`src/rtl/led_animator_if.sv`:
```
// Score-display LED bus: trigger/abort requests from scoring logic, LED pattern and status back.
interface led_animator_if #(parameter int LED_WIDTH = 8);
  logic                 goal_player_1;
  logic                 goal_player_2;
  logic                 win_player_1;
  logic                 win_player_2;
  logic                 abort;
  logic [LED_WIDTH-1:0] led;
  logic                 busy;
  logic                 done;

  modport master (
    output goal_player_1, goal_player_2, win_player_1, win_player_2, abort,
    input  led, busy, done
  );

  modport slave (
    input  goal_player_1, goal_player_2, win_player_1, win_player_2, abort,
    output led, busy, done
  );
endinterface

```
`src/rtl/led_animator.sv`:
```
// Goal/win LED animation sequencer: prioritised triggers, win pre-emption, abort, busy/done status.
module led_animator #(
    parameter int LED_WIDTH  = 8,
    parameter int STEP_TICKS = 3,
    parameter int GOAL_REPS  = 1,
    parameter int WIN_REPS   = 1,
    parameter int HOLD_TICKS = 4
) (
    input logic           BALL_CLOCK,
    input logic           reset_n,
    led_animator_if.slave bus
);
    localparam int H        = LED_WIDTH / 2;
    localparam int FRAME_W  = $clog2(LED_WIDTH);
    localparam int TICK_MAX = (STEP_TICKS > HOLD_TICKS) ? STEP_TICKS : HOLD_TICKS;
    localparam int TICK_W   = $clog2(TICK_MAX + 1);
    localparam int REP_MAX  = (GOAL_REPS > WIN_REPS) ? GOAL_REPS : WIN_REPS;
    localparam int REP_W    = $clog2(REP_MAX + 1);

    typedef enum logic [1:0] {IDLE, RUN, GAP} state_e;
    typedef enum logic [1:0] {GOAL1, GOAL2, WIN1, WIN2} mode_e;

    state_e               state, state_n;
    mode_e                mode, mode_n, start_mode;
    logic [FRAME_W-1:0]   frame, frame_n;
    logic [TICK_W-1:0]    tick, tick_n, tick_end;
    logic [REP_W-1:0]     rep, rep_n;
    logic [LED_WIDTH-1:0] led_n;
    logic                 done_n, start, is_win, last_frame, win_req;

    function automatic logic [LED_WIDTH-1:0] frame_pattern(input mode_e m, input logic [FRAME_W-1:0] fr);
        logic [LED_WIDTH-1:0] p;
        int f, j;
        p = '0;
        f = int'(fr);
        j = f - H + 1;
        for (int i = 0; i < LED_WIDTH; i++) begin
            case (m)
                GOAL1:   p[i] = (i == LED_WIDTH - 1 - f);
                GOAL2:   p[i] = (i == f);
                WIN1:    p[i] = (f < H) ? ((i == f) || (i == LED_WIDTH - 1 - f))
                                        : ((i >= H - 1) && (i <= H + j));
                default: p[i] = (f < H) ? ((i == f) || (i == LED_WIDTH - 1 - f))
                                        : ((i >= H - 1 - j) && (i <= H));
            endcase
        end
        return p;
    endfunction

    assign is_win     = (mode == WIN1) || (mode == WIN2);
    // A win sequence has W-1 frames (H converge + H-1 fill); a goal sweep has W.
    assign last_frame = is_win ? (frame == FRAME_W'(LED_WIDTH - 2)) : (frame == FRAME_W'(LED_WIDTH - 1));
    assign tick_end   = (state == RUN && is_win && last_frame) ? TICK_W'(HOLD_TICKS - 1)
                                                               : TICK_W'(STEP_TICKS - 1);
    assign win_req    = bus.win_player_1 || bus.win_player_2;

    always_comb begin
        state_n    = state;
        mode_n     = mode;
        frame_n    = frame;
        tick_n     = tick;
        rep_n      = rep;
        done_n     = 1'b0;
        start      = 1'b0;
        start_mode = bus.win_player_1 ? WIN1 : WIN2;
        if (bus.abort) begin
            state_n = IDLE;
            frame_n = '0;
            tick_n  = '0;
            rep_n   = '0;
        end else begin
            case (state)
                IDLE: begin
                    if (win_req) begin
                        start = 1'b1;
                    end else if (bus.goal_player_1) begin
                        start      = 1'b1;
                        start_mode = GOAL1;
                    end else if (bus.goal_player_2) begin
                        start      = 1'b1;
                        start_mode = GOAL2;
                    end
                end
                RUN, GAP: begin
                    if (win_req && !is_win) begin
                        start = 1'b1;
                    end else if (tick != tick_end) begin
                        tick_n = tick + 1'b1;
                    end else if (state == GAP) begin
                        state_n = RUN;
                        frame_n = '0;
                        tick_n  = '0;
                    end else if (!last_frame) begin
                        frame_n = frame + 1'b1;
                        tick_n  = '0;
                    end else if (rep <= REP_W'(1)) begin
                        state_n = IDLE;
                        done_n  = 1'b1;
                        frame_n = '0;
                        tick_n  = '0;
                        rep_n   = '0;
                    end else begin
                        state_n = GAP;
                        tick_n  = '0;
                        rep_n   = rep - 1'b1;
                    end
                end
                default: state_n = IDLE;
            endcase
        end
        if (start) begin
            state_n = RUN;
            mode_n  = start_mode;
            frame_n = '0;
            tick_n  = '0;
            rep_n   = (start_mode == WIN1 || start_mode == WIN2) ? REP_W'(WIN_REPS) : REP_W'(GOAL_REPS);
        end
        led_n = (state_n == RUN) ? frame_pattern(mode_n, frame_n) : '0;
    end

    always_ff @(posedge BALL_CLOCK) begin
        if (!reset_n) begin
            state    <= IDLE;
            mode     <= GOAL1;
            frame    <= '0;
            tick     <= '0;
            rep      <= '0;
            bus.led  <= '0;
            bus.busy <= 1'b0;
            bus.done <= 1'b0;
        end else begin
            state    <= state_n;
            mode     <= mode_n;
            frame    <= frame_n;
            tick     <= tick_n;
            rep      <= rep_n;
            bus.led  <= led_n;
            bus.busy <= (state_n != IDLE);
            bus.done <= done_n;
        end
    end
endmodule

```
`src/flat_wrapper.sv`:
```
// flat-port wrapper written by rule: the top's interface ports become plain ports
module led_animator_flat 
#(
    parameter int LED_WIDTH  = 8,
    parameter int STEP_TICKS = 3,
    parameter int GOAL_REPS  = 1,
    parameter int WIN_REPS   = 1,
    parameter int HOLD_TICKS = 4
)
  (BALL_CLOCK, reset_n, bus_goal_player_1, bus_goal_player_2, bus_win_player_1, bus_win_player_2, bus_abort, bus_led, bus_busy, bus_done);
  led_animator_if #(.LED_WIDTH(LED_WIDTH)) bus_i ();
  input logic BALL_CLOCK;
  input logic reset_n;
  input wire logic [$bits(bus_i.goal_player_1)-1:0] bus_goal_player_1;
  input wire logic [$bits(bus_i.goal_player_2)-1:0] bus_goal_player_2;
  input wire logic [$bits(bus_i.win_player_1)-1:0] bus_win_player_1;
  input wire logic [$bits(bus_i.win_player_2)-1:0] bus_win_player_2;
  input wire logic [$bits(bus_i.abort)-1:0] bus_abort;
  output wire logic [$bits(bus_i.led)-1:0] bus_led;
  output wire logic [$bits(bus_i.busy)-1:0] bus_busy;
  output wire logic [$bits(bus_i.done)-1:0] bus_done;
  assign bus_i.goal_player_1 = bus_goal_player_1;
  assign bus_i.goal_player_2 = bus_goal_player_2;
  assign bus_i.win_player_1 = bus_win_player_1;
  assign bus_i.win_player_2 = bus_win_player_2;
  assign bus_i.abort = bus_abort;
  assign bus_led = bus_i.led;
  assign bus_busy = bus_i.busy;
  assign bus_done = bus_i.done;
  led_animator #(.LED_WIDTH(LED_WIDTH), .STEP_TICKS(STEP_TICKS), .GOAL_REPS(GOAL_REPS), .WIN_REPS(WIN_REPS), .HOLD_TICKS(HOLD_TICKS)) u_core (.BALL_CLOCK(BALL_CLOCK), .reset_n(reset_n), .bus(bus_i));
endmodule
```
`config.mk`:
```
export PLATFORM = ihp-sg13g2
export DESIGN_NAME = led_animator_flat
export DESIGN_NICKNAME = d
export VERILOG_FILES = /design/src/rtl/led_animator_if.sv /design/src/rtl/led_animator.sv /design/src/flat_wrapper.sv
export SDC_FILE = /design/constraint.sdc
export NUM_CORES = 1
export LEC_CHECK = 0
export BUFFER_PORTS_ARGS = -buffer_cell sg13g2_buf_4
export CORE_MARGIN = 20
export CORE_UTILIZATION = 49
export DETAILED_ROUTE_END_ITERATION = 16
export HOLD_SLACK_MARGIN = 0.12
export PLACE_DENSITY = 0.69
export SLEW_MARGIN = 20
export SYNTH_ARGS = -nofsm -noshare
export SYNTH_HDL_FRONTEND = slang
export SYNTH_SLANG_ARGS = --single-unit
```
`constraint.sdc`:
```
create_clock -name BALL_CLOCK -period 3.48 [get_ports BALL_CLOCK]
set_input_delay 0.522 -clock BALL_CLOCK [delete_from_list [all_inputs] [get_ports BALL_CLOCK]]
set_output_delay 0.522 -clock BALL_CLOCK [all_outputs]
set_load 0.03 [all_outputs]
```
; After elaboration in Yosys (flattened, before gate mapping)
; Cells that the tools add are included.
[word_totals]
ff_bits = 20
[op_classes]
magnitude_cmp = 11
n_eq_ne = 24
muxes = 55
add_sub_neg = 7
bitwise = 3
reduce_logical = 24
[op_table]
columns = cell, n
row1 = 4-bit by 32-bit == test with 1-bit output (first input constant), 4
row2 = 4-bit by 32-bit less-or-equal comparator with 1-bit output (first input constant), 4
row3 = 3-bit by 32-bit == test with 1-bit output (first input constant), 2
row4 = 3-bit by 32-bit >= comparator with 1-bit output (first input constant), 2
row5 = 32-bit by 2-bit adder with 32-bit output (second input constant), 1
row6 = 4-bit by 32-bit adder with 32-bit output (first input constant), 1
row7 = 2-bit by 32-bit == test with 1-bit output (first input constant), 1
row8 = 1-bit by 32-bit >= comparator with 1-bit output (first input constant), 1
row9 = 2-bit by 32-bit >= comparator with 1-bit output (first input constant), 1
row10 = 4-bit by 32-bit >= comparator with 1-bit output (first input constant), 1
row11 = 3-bit by 32-bit less-or-equal comparator with 1-bit output (first input constant), 1
row12 = 32-bit zero test, 1
row13 = 3-bit by 32-bit subtractor with 32-bit output (first input constant), 1
row14 = 1-bit 2-to-1 mux, 25
row15 = 2-bit 2-to-1 mux, 12
row16 = 3-bit 2-to-1 mux, 8
row17 = 1-bit one-hot mux with 3 select lines, 8
row18 = 3-bit == test (first input constant), 4
row19 = 1-bit logical OR, 10
row20 = 2-bit == test (second input constant), 4
row21 = 3-bit by 1-bit adder with 3-bit output (second input constant), 2
row22 = 2-bit by 1-bit == test with 1-bit output (second input constant), 3
row23 = 2-bit by 3-bit == test with 1-bit output (first input constant), 2
row24 = 3-bit == test (second input constant), 2
row25 = other kinds (17), 23

; Depth between registers and ports, before layout
; Gate-level depths: netlist of the first run.
[logic_depth]
ltp_word = 17
mapped_depth = 9
mapped_depth_nobuf = 7

; Worst setup path after synthesis of the first run
; OpenSTA, ideal clock, no wires.
[synth_timing]
path_type = input -> register
from = in bus_win_player_1
to = reg, netlist name u_core.bus.led[3]
path_stages = 8
t_arrival_ns = 1.529
setup_slack_ns = 1.830
setup_ns = 0.121
t_required_ns = 3.359
cell_sequence = or2_1 -> a221oi_1 -> buf_1 -> nand3_1 -> or2_2 -> a221oi_1 -> nand3_1 -> nand3_1
[synth_via]
elab_chain_len = 12
elab_cells_between_ends = 40
classes_between = add/sub: 5 / order compare: 3 / eq/ne: 5 / mux: 22 / reduce/logical: 5
[synth_rtl]
columns = element, line_no
row1 = from (decl), flat_wrapper.sv:16  ; input wire logic [$bits(bus_i.win_player_1)-1:0] bus_win_player_1;
row2 = 1-bit logical OR, led_animator.sv:55  ; assign win_req = bus.win_player_1 || bus.win_player_2;
row3 = 1-bit logical AND, led_animator.sv:85  ; if (win_req && !is_win) begin
row4 = 1-bit 2-to-1 mux / 3-bit 2-to-1 mux (equally long branches), led_animator.sv:85
row5 = 1-bit one-hot mux with 2 select lines / 3-bit 2-to-1 mux (equally long branches), led_animator.sv:72  ; case (state)
row6 = 1-bit 2-to-1 mux / 3-bit 2-to-1 mux (equally long branches), led_animator.sv:66  ; if (bus.abort) begin
row7 = 3-bit 2-to-1 mux, led_animator.sv:111  ; if (start) begin
row8 = 3-bit by 3-bit subtractor with 4-bit output, led_animator.sv:36  ; j = f - H + 1;
row9 = 32-bit by 2-bit adder with 32-bit output, led_animator.sv:36
row10 = 3-bit by 32-bit subtractor with 32-bit output / 4-bit by 32-bit adder with 32-bit output (equally long branches), n/a
row11 = 3-bit by 32-bit >= comparator with 1-bit output / 3-bit by 32-bit less-or-equal comparator with 1-bit output (equally long branches), "led_animator.sv:44, led_animator.sv:42"
row12 = "1-bit 2-to-1 mux, on equally long branches", "led_animator.sv:43, led_animator.sv:41"
row13 = 1-bit one-hot mux with 3 select lines, led_animator.sv:38  ; case (m)
; Parallel ways exist; a longest one is shown, timed or not.
; A chain may end at the register's enable or synchronous reset.

; Worst setup path after layout of the first run
[layout_timing]
from = in bus_win_player_1
to = reg, netlist name u_core.bus.led[5]
[layout_via]
elab_chain_len = 12
elab_cells_between_ends = 38
classes_between = add/sub: 4 / order compare: 2 / eq/ne: 5 / mux: 22 / reduce/logical: 5
[layout_rtl]
columns = element, line_no
row1 = 1-bit logical OR, led_animator.sv:55
row2 = 1-bit logical AND, led_animator.sv:85
row3 = 1-bit 2-to-1 mux / 3-bit 2-to-1 mux (equally long branches), led_animator.sv:85
row4 = 1-bit one-hot mux with 2 select lines / 3-bit 2-to-1 mux (equally long branches), led_animator.sv:72
row5 = 1-bit 2-to-1 mux / 3-bit 2-to-1 mux (equally long branches), led_animator.sv:66
row6 = 3-bit 2-to-1 mux, led_animator.sv:111
row7 = 3-bit by 3-bit subtractor with 4-bit output, led_animator.sv:36
row8 = 32-bit by 2-bit adder with 32-bit output, led_animator.sv:36
row9 = 4-bit by 32-bit adder with 32-bit output, n/a
row10 = 4-bit by 32-bit less-or-equal comparator with 1-bit output, led_animator.sv:42  ; : ((i >= H - 1) && (i <= H + j));
row11 = 1-bit 2-to-1 mux, led_animator.sv:41  ; WIN1: p[i] = (f < H) ? ((i == f) || (i == LED_WIDTH - 1 - f))
row12 = 1-bit one-hot mux with 3 select lines, led_animator.sv:38
; Parallel ways exist; a longest one is shown, timed or not.

==> results.py, run 1 <==
metrics = {
    "detailed_routing": {
        "vias_per_cell": 6.59,
        "drt_iter0_drc": 147,
        "num_vias": 1503,
        "drc": 0,
        "ant_nets": 0,
        "wl_mm": 5.04,
        "wl_per_cell_um": 22.1,
        "detailedRoute.firstPassIterationCount": 4,
    },
    "critical_path": {
        "cp-start-kind": "primary input",
        "worstReg2RegStart": "u_core.state[0]",
        "crit_arrival_ns": 1.95,
        "max_stage_delay_ns": 0.45,
        "endpoint_kind": "flip-flop",
        "path_buf_inv": 1,
        "path_cells": "buf_4 > or2_1 > a221oi_1 > nand3_1 > or2_2 > a21oi_1 > a21o_1 > o21ai_1",
        "path_class": "in2reg",
        "crit_fanout": 8,
        "slowest_stage": "a221oi_1",
        "startpoint": "bus_win_player_1",
        "critical-path-top-delay-family": "compound AO/OA/AOI/OAI gates",
        "critical_path_required_ns": 3.55,
    },
    "global_route": {
        "grt_max_degree": 9,
        "antenna_found_initial": 0,
        "first_global_vias": 1437,
        "grt_pass1_wl_mm": 8.13,
        "overflow": 0,
        "track_usage": 0.0563,
    },
    "sta": {
        "clock.fmax_mhz": 530,
        "finalCritPeriodShare": 0.542,
        "finalClockSkew_ns": 0.00548,
        "worst_pin_slew_ns": 0.490,
        "min_period_ns": 1.89,
        "final.setup.tns_ns": 0,
        "setup_viol": 0,
        "timing.final.ws_setup_ns": 1.59,
        "rsz0062_at_grt": "false",
        "hold_viol_final": 0,
        "relSlewSlack": 0.805,
        "drv_fanout": 0,
        "drv_slew": 0,
    },
    "clocking": {
        "cts_sinks": 20,
        "clk_root_buffer_cell": "buf_4",
        "cts_setup_buffers": 0,
        "ctsResizeCount": 0,
        "h-tree-depth": 2,
        "cts_hold_buf": 0,
        "tritoncts": "built",
        "clk_pin_slew_worst_paths_ns": 0.04,
        "clockBufferDepth": 2,
        "numCtsBuffers": 5,
        "clkLatencyLatePin_ns": 0.19,
    },
    "yosys": {
        "yosysTopAreaCell": "dfrbpq_1",
        "synth_area_um2": 2680,
        "synth_flop_cell": "dfrbpq_1",
        "synth_area_leaders": "dfrbpq_1 (37%), nand3_1 (7.1%), o21ai_1 (6.4%)",
        "synth_common_cells": "nand3_1 (21), dfrbpq_1 (20), nor2_1 (19), o21ai_1 (19), nand2_1 (16)",
        "synth_cells": 189,
        "netlist.area_leader.share": 0.366,
        "yosysMostFrequentCell": "nand3_1",
        "syn-mean-instance-area_um2": 14.2,
        "synth_cell_types": 35,
        "ys_ff_latch": 20,
        "ys_seq_area_frac": 0.366,
        "yosys_warnings": 1,
    },
    "floorplanning": {
        "nWellTaps": 0,
        "die_w_um": 114,
        "dieHeight_um": 114,
        "num_io_pins": 17,
        "rows": 18,
        "coreArea_um2": 5000,
        "die-area_um2": 13000,
        "initial_core_util": 0.536,
    },
    "layout": {
        "nNetsFinal": 237,
        "area_growth_pct": 14.4,
        "n_antenna_cell": 0,
        "drive_above_1_share": 0.132,
    },
    "placement": {
        "globalplace.congestion": 0.504,
        "dpl.hpwl_mm": 4.05,
        "dp_slack_ns": 1.43,
        "numPortBuffers": 16,
    },
    "power": {
        "p_leak_nw": 134,
        "power.density_nw_per_um2": 153,
        "vdd_ir_drop_max_mv": 1.63,
    },
    "hold_path": {
        "hold_class": "reg2reg",
        "min-delay-start": "u_core.tick[2]",
    },
    "flow_run": {
        "cap_violations": 0,
    },
    "outcome": {
        "outcome": "finished clean",
    },
}
registers in the layout, indices dropped and copies added, names as in the netlist:
signal	count
u_core.bus.done	1
u_core.mode	2
u_core.bus.busy	1
u_core.bus.led	8
u_core.state	2
u_core.frame	3
u_core.tick	3
cell type report:
cell class              instances  area (um^2)
clock buffers                   5         72.6
fillers                       277         1930
inverters                       6         32.7
multi-input cells             156         1570
flip-flops and latches         20          980
tie cells                      20          145
repair buffers                 21          269
final timing paths:
kind                  endpoint  slack, ns  cells after the start
max          u_core.bus.led[5]       1.59                      8
min             u_core.tick[2]       0.35                      2
max reg2reg  u_core.bus.led[5]       1.69                      7
min reg2reg     u_core.tick[2]       0.35                      2
cell families after synthesis:
family,count (synthesis),synth area share
simple gates,111,0.396
compound gates,38,0.147
flops,20,0.366
buf+inv,12,0.0474
xor+xnor,5,0.0271
mux,2,0.0142
other cells,1,0.00271
metal layers:
| metal | GRT usage | wire length [um] |
|---|---|---|
| Metal2 | 0.136 | 2380 |
| Metal5 | 0 | 17 |
| Metal3 | 0.0937 | 2400 |
| Metal4 | 0.000754 | 250 |
through the flow:
stage	utilization	std cells	hold slack [ns]	power, mW	instance area [um^2]
6_report	0.613	228	0.353	0.470	3060
5_1_grt	0.613	228	0.382	0.489	3060
4_1_cts	0.613	228	0.354	0.473	3060
3_5_place_dp	0.599	223	0.334	0.372	2990
3_3_place_gp	0.599	223	0.335	0.371	2990
2_1_floorplan	-	208	0.317	0.356	2820
power by group:
part	total (mW)	switching (mW)	internal, mW
clock network	0.101	0.0484	0.0527
registers	0.319	0.00294	0.316
logic	0.0501	0.0315	0.0186
layout by cell type (no fill, tap or decap):
master    synthesis  layout
dfrbpq_1         20      20
buf_1             2       5
and2_1            5       5
nor3_2            2       2
o21ai_1          19      19
xnor2_1           2       2
or2_2             1       1
a22oi_1           2       2
tiehi             1      20
nor4_1            2       2
or4_1             2       2
and3_1            3       3
nand3_1          21      21
mux2_1            1       1
or2_1             2       2
nand2b_1          5       5
nand2b_2          2       2
nor2b_2           1       1
and4_1            3       3
nor3_1            6       6
or3_2             1       1
a21oi_1           7       7
xor2_1            3       3
buf_4             0      21
inv_1             6       6
nand3b_1          2       2
nand2_1          16      16
a21o_1            5       5
nor4_2            1       1
nor2b_1           6       6
nand4_1          11      11
a221oi_1          5       5
nor2_1           19      19
mux2_2            1       1
tightest hold or removal path: stages, from the launching register on:
cell and delay, ns:
dfrbpq_1 0.20, xor2_1 0.09, nor2_1 0.04
Power figures use the tool's default switching activity.
==> run 2: changes to the inputs <==
==> constraint.sdc (replaced) <==
create_clock -name BALL_CLOCK -period 1.8 [get_ports BALL_CLOCK]
set_input_delay 0.27 -clock BALL_CLOCK [delete_from_list [all_inputs] [get_ports BALL_CLOCK]]
set_output_delay 0.27 -clock BALL_CLOCK [all_outputs]
set_load 0.03 [all_outputs]
==> run 2 against run 1 <==
Count of clock-buffer cells in the layout is the same; largest power group unchanged; via count increased by 2.3%; highest routed layer unchanged; combinational power increased by 97%.
==> results.py, run 2 (synthesis gave the netlist of run 1 again) <==
metrics = {
    "detailed_routing": {
        "detailedRoute.firstPassIterationCount": 4,
        "ant_nets": 0,
        "vias_per_cell": 6.54,
        "drc": 0,
        "drt_iter0_drc": 208,
        "num_vias": 1538,
        "wl_mm": 5.25,
        "wl_per_cell_um": 22.4,
    },
    "critical_path": {
        "max_stage_delay_ns": 0.31,
        "slowest_stage": "xnor2_1",
        "cpMostUsedCell": "o21ai_1",
        "path_cells": "nand3_1 > nor3_2 > xnor2_1 > nand4_1 > a221oi_1 > o21ai_1 > o21ai_1",
        "crit_fanout": 8,
        "endpoint_kind": "flip-flop",
        "cp-start-kind": "flip-flop",
        "path_class": "reg2reg",
        "critical_path_required_ns": 1.86,
        "crit_arrival_ns": 1.69,
    },
    "layout": {
        "fin_cells": 235,
        "nFillCells": 284,
        "fin_area_um2": 3120,
        "layout_common_cells": "nand3_1 (21), buf_4 (21), dfrbpq_1 (20), tiehi (20)",
        "regMostFlops": "u_core.bus.led",
        "largest_register_ff_count": 8,
        "reg.largest.list": "u_core.bus.led x8, u_core.frame x3, u_core.tick x3",
        "n_antenna_cell": 0,
        "area_growth_pct": 16.3,
        "drive_above_1_share": 0.132,
        "nNetsFinal": 244,
    },
    "sta": {
        "drv_slew": 0,
        "setup_viol": 0,
        "finalCritPeriodShare": 0.907,
        "clock.fmax_mhz": 613,
        "min_period_ns": 1.63,
        "timing.final.ws_setup_ns": 0.168,
        "drv_fanout": 0,
        "hold_viol_final": 0,
        "final.setup.tns_ns": 0,
        "worst_pin_slew_ns": 0.328,
        "rsz0062_at_grt": "false",
        "finalClockSkew_ns": 0.00424,
        "worst_hold_slack_ns": 0.252,
        "relSlewSlack": 0.869,
    },
    "global_route": {
        "grt_max_degree": 9,
        "grt_pass1_wl_mm": 8.73,
        "track_usage": 0.0600,
        "first_global_vias": 1477,
        "overflow": 0,
        "antenna_found_initial": 0,
    },
    "clocking": {
        "clk_root_buffer_cell": "buf_4",
        "tritoncts": "built",
        "clockBufferDepth": 2,
        "ctsResizeCount": 0,
        "h-tree-depth": 2,
        "cts_sinks": 20,
        "numCtsBuffers": 5,
        "clk_pin_slew_worst_paths_ns": 0.04,
        "clkLatencyLatePin_ns": 0.19,
    },
    "placement": {
        "globalplace.congestion": 0.499,
        "dpl.hpwl_mm": 4.31,
        "dp_slack_ns": 0.129,
        "postPlaceCellArea_um2": 3030,
        "numPortBuffers": 16,
        "dp.cells": 228,
    },
    "power": {
        "p_int_uw": 750,
        "pwr-share-seq": 0.677,
        "p_leak_nw": 128,
        "vdd_ir_drop_max_mv": 1.62,
        "combPwrFrac": 0.108,
        "power.net_switching_uw": 161,
        "clkPwrFrac": 0.215,
        "p_sw_frac": 0.177,
        "power.density_nw_per_um2": 292,
    },
    "floorplanning": {
        "die_w_um": 114,
        "die-area_um2": 13000,
        "rows": 18,
        "nWellTaps": 0,
        "initial_core_util": 0.536,
        "num_io_pins": 17,
        "coreArea_um2": 5000,
        "dieHeight_um": 114,
    },
    "hold_path": {
        "hold_class": "in2reg",
    },
    "outcome": {
        "outcome": "finished clean",
    },
    "flow_run": {
        "cap_violations": 0,
    },
}
==> run 2: changes by cell type in the layout (fill, tap and decap cells not counted), sizes merged <==
cell / previous run / this run
buf: 26 / 33
==> run 2: routing by layer <==
metal | vias to the layer above | global-route usage | routed length [um]
Metal5 | - | 0 | 46
Metal4 | 7 | 0 | 247
Metal3 | 59 | 0.0954 | 2370
Metal2 | 695 | 0.151 | 2590
Metal1 | 777 | - | -
==> run 2: final cells by class <==
cell class,count,area [um^2],share of cell area
multi-input cells,156,1570,0.502
repair buffers,28,321,0.103
tie cells,20,145,0.0466
clock buffers,5,72.6,0.0233
flip-flops and latches,20,980,0.314
inverters,6,32.7,0.0105
==> run 2: critical path: cells and delay by family (launching register included) <==
family / cells / cell delay, ns
flops: 1 / 0.27
simple gates: 3 / 0.58
compound gates: 3 / 0.34
xor+xnor: 1 / 0.31
==> run 2: through the flow <==
| stage | power (mW) | utilization |
|---|---|---|
| 3_3_place_gp | 0.719 | 0.606 |
| 5_1_grt | 0.950 | 0.624 |
| 6_report | 0.911 | 0.624 |
| 2_1_floorplan | 0.687 | - |
| 4_1_cts | 0.919 | 0.621 |
| 3_5_place_dp | 0.720 | 0.606 |
==> run 2: worst paths after layout <==
check | start | end | slack [ns] | cells past startpoint
worst max-delay path | u_core.state[0] | u_core.bus.led[7] | 0.17 | 7
worst min-delay path | reset_n | u_core.mode[0] | 0.25 | 2
worst max register to register | u_core.state[0] | u_core.bus.led[7] | 0.17 | 7
worst min register to register | u_core.tick[2] | u_core.tick[2] | 0.35 | 2
==> run 2: power groups by stage <==
| stage | combinational [mW] | sequential (mW) | clock, mW |
|---|---|---|---|
| global placement | 0.0950 | 0.624 | 0 |
| CTS | 0.0968 | 0.616 | 0.206 |
| global route | 0.109 | 0.617 | 0.224 |
| finish | 0.0985 | 0.617 | 0.195 |
| detailed placement | 0.0966 | 0.624 | 0 |
| floorplan | 0.0616 | 0.626 | 0 |
==> run 2: repair_timing <==
action                                  CTS  global route
endpoints found under the setup margin    0             2
hold buffers                              0             0
setup buffers                             0             2
==> run 3: changes to the inputs <==
--- a/config.mk
+++ b/config.mk
@@ -11,6 +11,7 @@
 export DETAILED_ROUTE_END_ITERATION = 16
 export HOLD_SLACK_MARGIN = 0.12
 export PLACE_DENSITY = 0.69
+export REMOVE_ABC_BUFFERS = 1
 export SLEW_MARGIN = 20
 export SYNTH_ARGS = -nofsm -noshare
 export SYNTH_HDL_FRONTEND = slang
==> run 3 against run 2 <==
Combinational power down 0.6%; final area down 0.93%; setup slack worse by 0.025 ns; largest power group unchanged; critical path depth unchanged; register-to-register slack worse by 0.02 ns; non-clock buffer count down 4.
==> results.py, run 3 (synthesis gave the netlist of run 1 again) <==
metrics = {
    "layout": {
        "drive_above_1_share": 0.134,
        "regArea_um2": 980,
        "fin_cells": 231,
        "nNetsFinal": 240,
        "n_antenna_cell": 0,
        "regMostFlops": "u_core.bus.led",
        "nFillCells": 273,
        "multi_input_area_um2": 1570,
        "reg.largest.list": "u_core.bus.led x8, u_core.frame x3, u_core.tick x3",
        "layout_common_cells": "nand3_1 (21), buf_4 (21), dfrbpq_1 (20), tiehi (20)",
        "largest_register_ff_count": 8,
        "area_growth_pct": 15.2,
        "fin_area_um2": 3090,
    },
    "placement": {
        "dp_slack_ns": 0.167,
        "numPortBuffers": 16,
        "globalplace.congestion": 0.503,
        "dp.cells": 226,
        "dpl.hpwl_mm": 4.15,
        "postPlaceCellArea_um2": 3020,
    },
    "critical_path": {
        "endpoint_kind": "flip-flop",
        "r2r_slack_ns": 0.14,
        "crit_fanout": 8,
        "crit_arrival_ns": 1.71,
        "cp-start-kind": "flip-flop",
        "path_class": "reg2reg",
        "critical_path_required_ns": 1.85,
    },
    "power": {
        "power.density_nw_per_um2": 295,
        "clkPwrFrac": 0.215,
        "vdd_ir_drop_max_mv": 1.62,
        "combPwrFrac": 0.108,
        "p_leak_nw": 133,
        "p_int_uw": 750,
        "power.net_switching_uw": 160,
        "pwr-share-seq": 0.678,
        "p_sw_frac": 0.176,
    },
    "sta": {
        "timing.final.ws_setup_ns": 0.143,
        "final.setup.tns_ns": 0,
        "relSlewSlack": 0.854,
        "drv_slew": 0,
        "worst_pin_slew_ns": 0.367,
        "clock.fmax_mhz": 604,
        "drv_fanout": 0,
        "hold_viol_final": 0,
        "finalCritPeriodShare": 0.920,
        "min_period_ns": 1.66,
        "setup_viol": 0,
        "rsz0062_at_grt": "false",
        "finalClockSkew_ns": 0.00558,
    },
    "global_route": {
        "first_global_vias": 1487,
        "grt-busiest-layer": "Metal2",
        "use_metal3": 0.0963,
        "antenna_found_initial": 0,
        "overflow": 0,
        "metal2_usage": 0.149,
        "grt_pass1_wl_mm": 8.62,
        "track_usage": 0.0597,
        "grt_max_degree": 9,
        "grt_use_metal4": 0,
    },
    "floorplanning": {
        "initial_core_util": 0.536,
        "coreArea_um2": 5000,
        "die-area_um2": 13000,
        "die_w_um": 114,
        "rows": 18,
        "dieHeight_um": 114,
        "nWellTaps": 0,
        "num_io_pins": 17,
    },
    "clocking": {
        "clk_root_buffer_cell": "buf_4",
        "ctsResizeCount": 0,
        "cts_hold_buf": 0,
        "h-tree-depth": 2,
        "numCtsBuffers": 5,
        "tritoncts": "built",
        "clkLatencyLatePin_ns": 0.19,
        "clk_pin_slew_worst_paths_ns": 0.04,
        "clockBufferDepth": 2,
        "cts_setup_buffers": 0,
        "cts_sinks": 20,
    },
    "detailed_routing": {
        "num_vias": 1508,
        "wl_mm": 5.14,
        "drc": 0,
        "wl_metal3_mm": 2.41,
        "wl_metal4_um": 286,
        "ant_nets": 0,
        "drt_iter0_drc": 182,
        "metal2_length_mm": 2.43,
        "wl_per_cell_um": 22.3,
        "vias_per_cell": 6.53,
        "detailedRoute.firstPassIterationCount": 4,
    },
    "hold_path": {
        "hold_class": "in2reg",
    },
    "flow_run": {
        "cap_violations": 0,
    },
    "outcome": {
        "outcome": "finished clean",
    },
}
==> run 3: area by class of cell <==
class                           instances  share of cell area
Sequential cell                        20               0.317
Timing Repair Buffer                   24              0.0946
Multi-Input combinational cell        156               0.507
Clock buffer                            5              0.0235
Inverter                                6              0.0106
Tie cell                               20              0.0470
==> run 3: critical path, cell delays in order (launching register included) <==
cell	delay (ns)
dfrbpq_1	0.27
nand3_1	0.15
nor3_2	0.13
xnor2_1	0.30
nand4_1	0.30
a221oi_1	0.22
o21ai_1	0.11
o21ai_1	0.05
==> run 3: layer usage <==
metal,part of all wire,vias up
Metal5,0.0023,-
Metal4,0.056,2
Metal3,0.47,48
Metal2,0.47,692
Metal1,-,766
==> run 3: power groups by stage <==
stage               combinational, mW  clock (mW)  sequential, mW
finish                         0.0979       0.195           0.617
global route                    0.109       0.224           0.617
CTS                            0.0963       0.203           0.617
detailed placement             0.0960           0           0.624
global placement               0.0944           0           0.624
floorplan                      0.0607           0           0.626
==> run 3: final timing paths <==
path	startpoint	endpoint	cells after the start
max	u_core.state[0]	u_core.bus.led[0]	7
min	reset_n	u_core.mode[0]	2
max reg2reg	u_core.state[0]	u_core.bus.led[0]	7
min reg2reg	u_core.tick[2]	u_core.tick[2]	2
==> run 3: metrics by stage <==
step,hold slack (ns),utilization,total power [mW]
floorplan,0.317,-,0.687
global route,0.247,0.618,0.949
detailed placement,0.349,0.603,0.720
global placement,0.333,0.603,0.718
CTS,0.251,0.618,0.916
finish,0.255,0.618,0.910
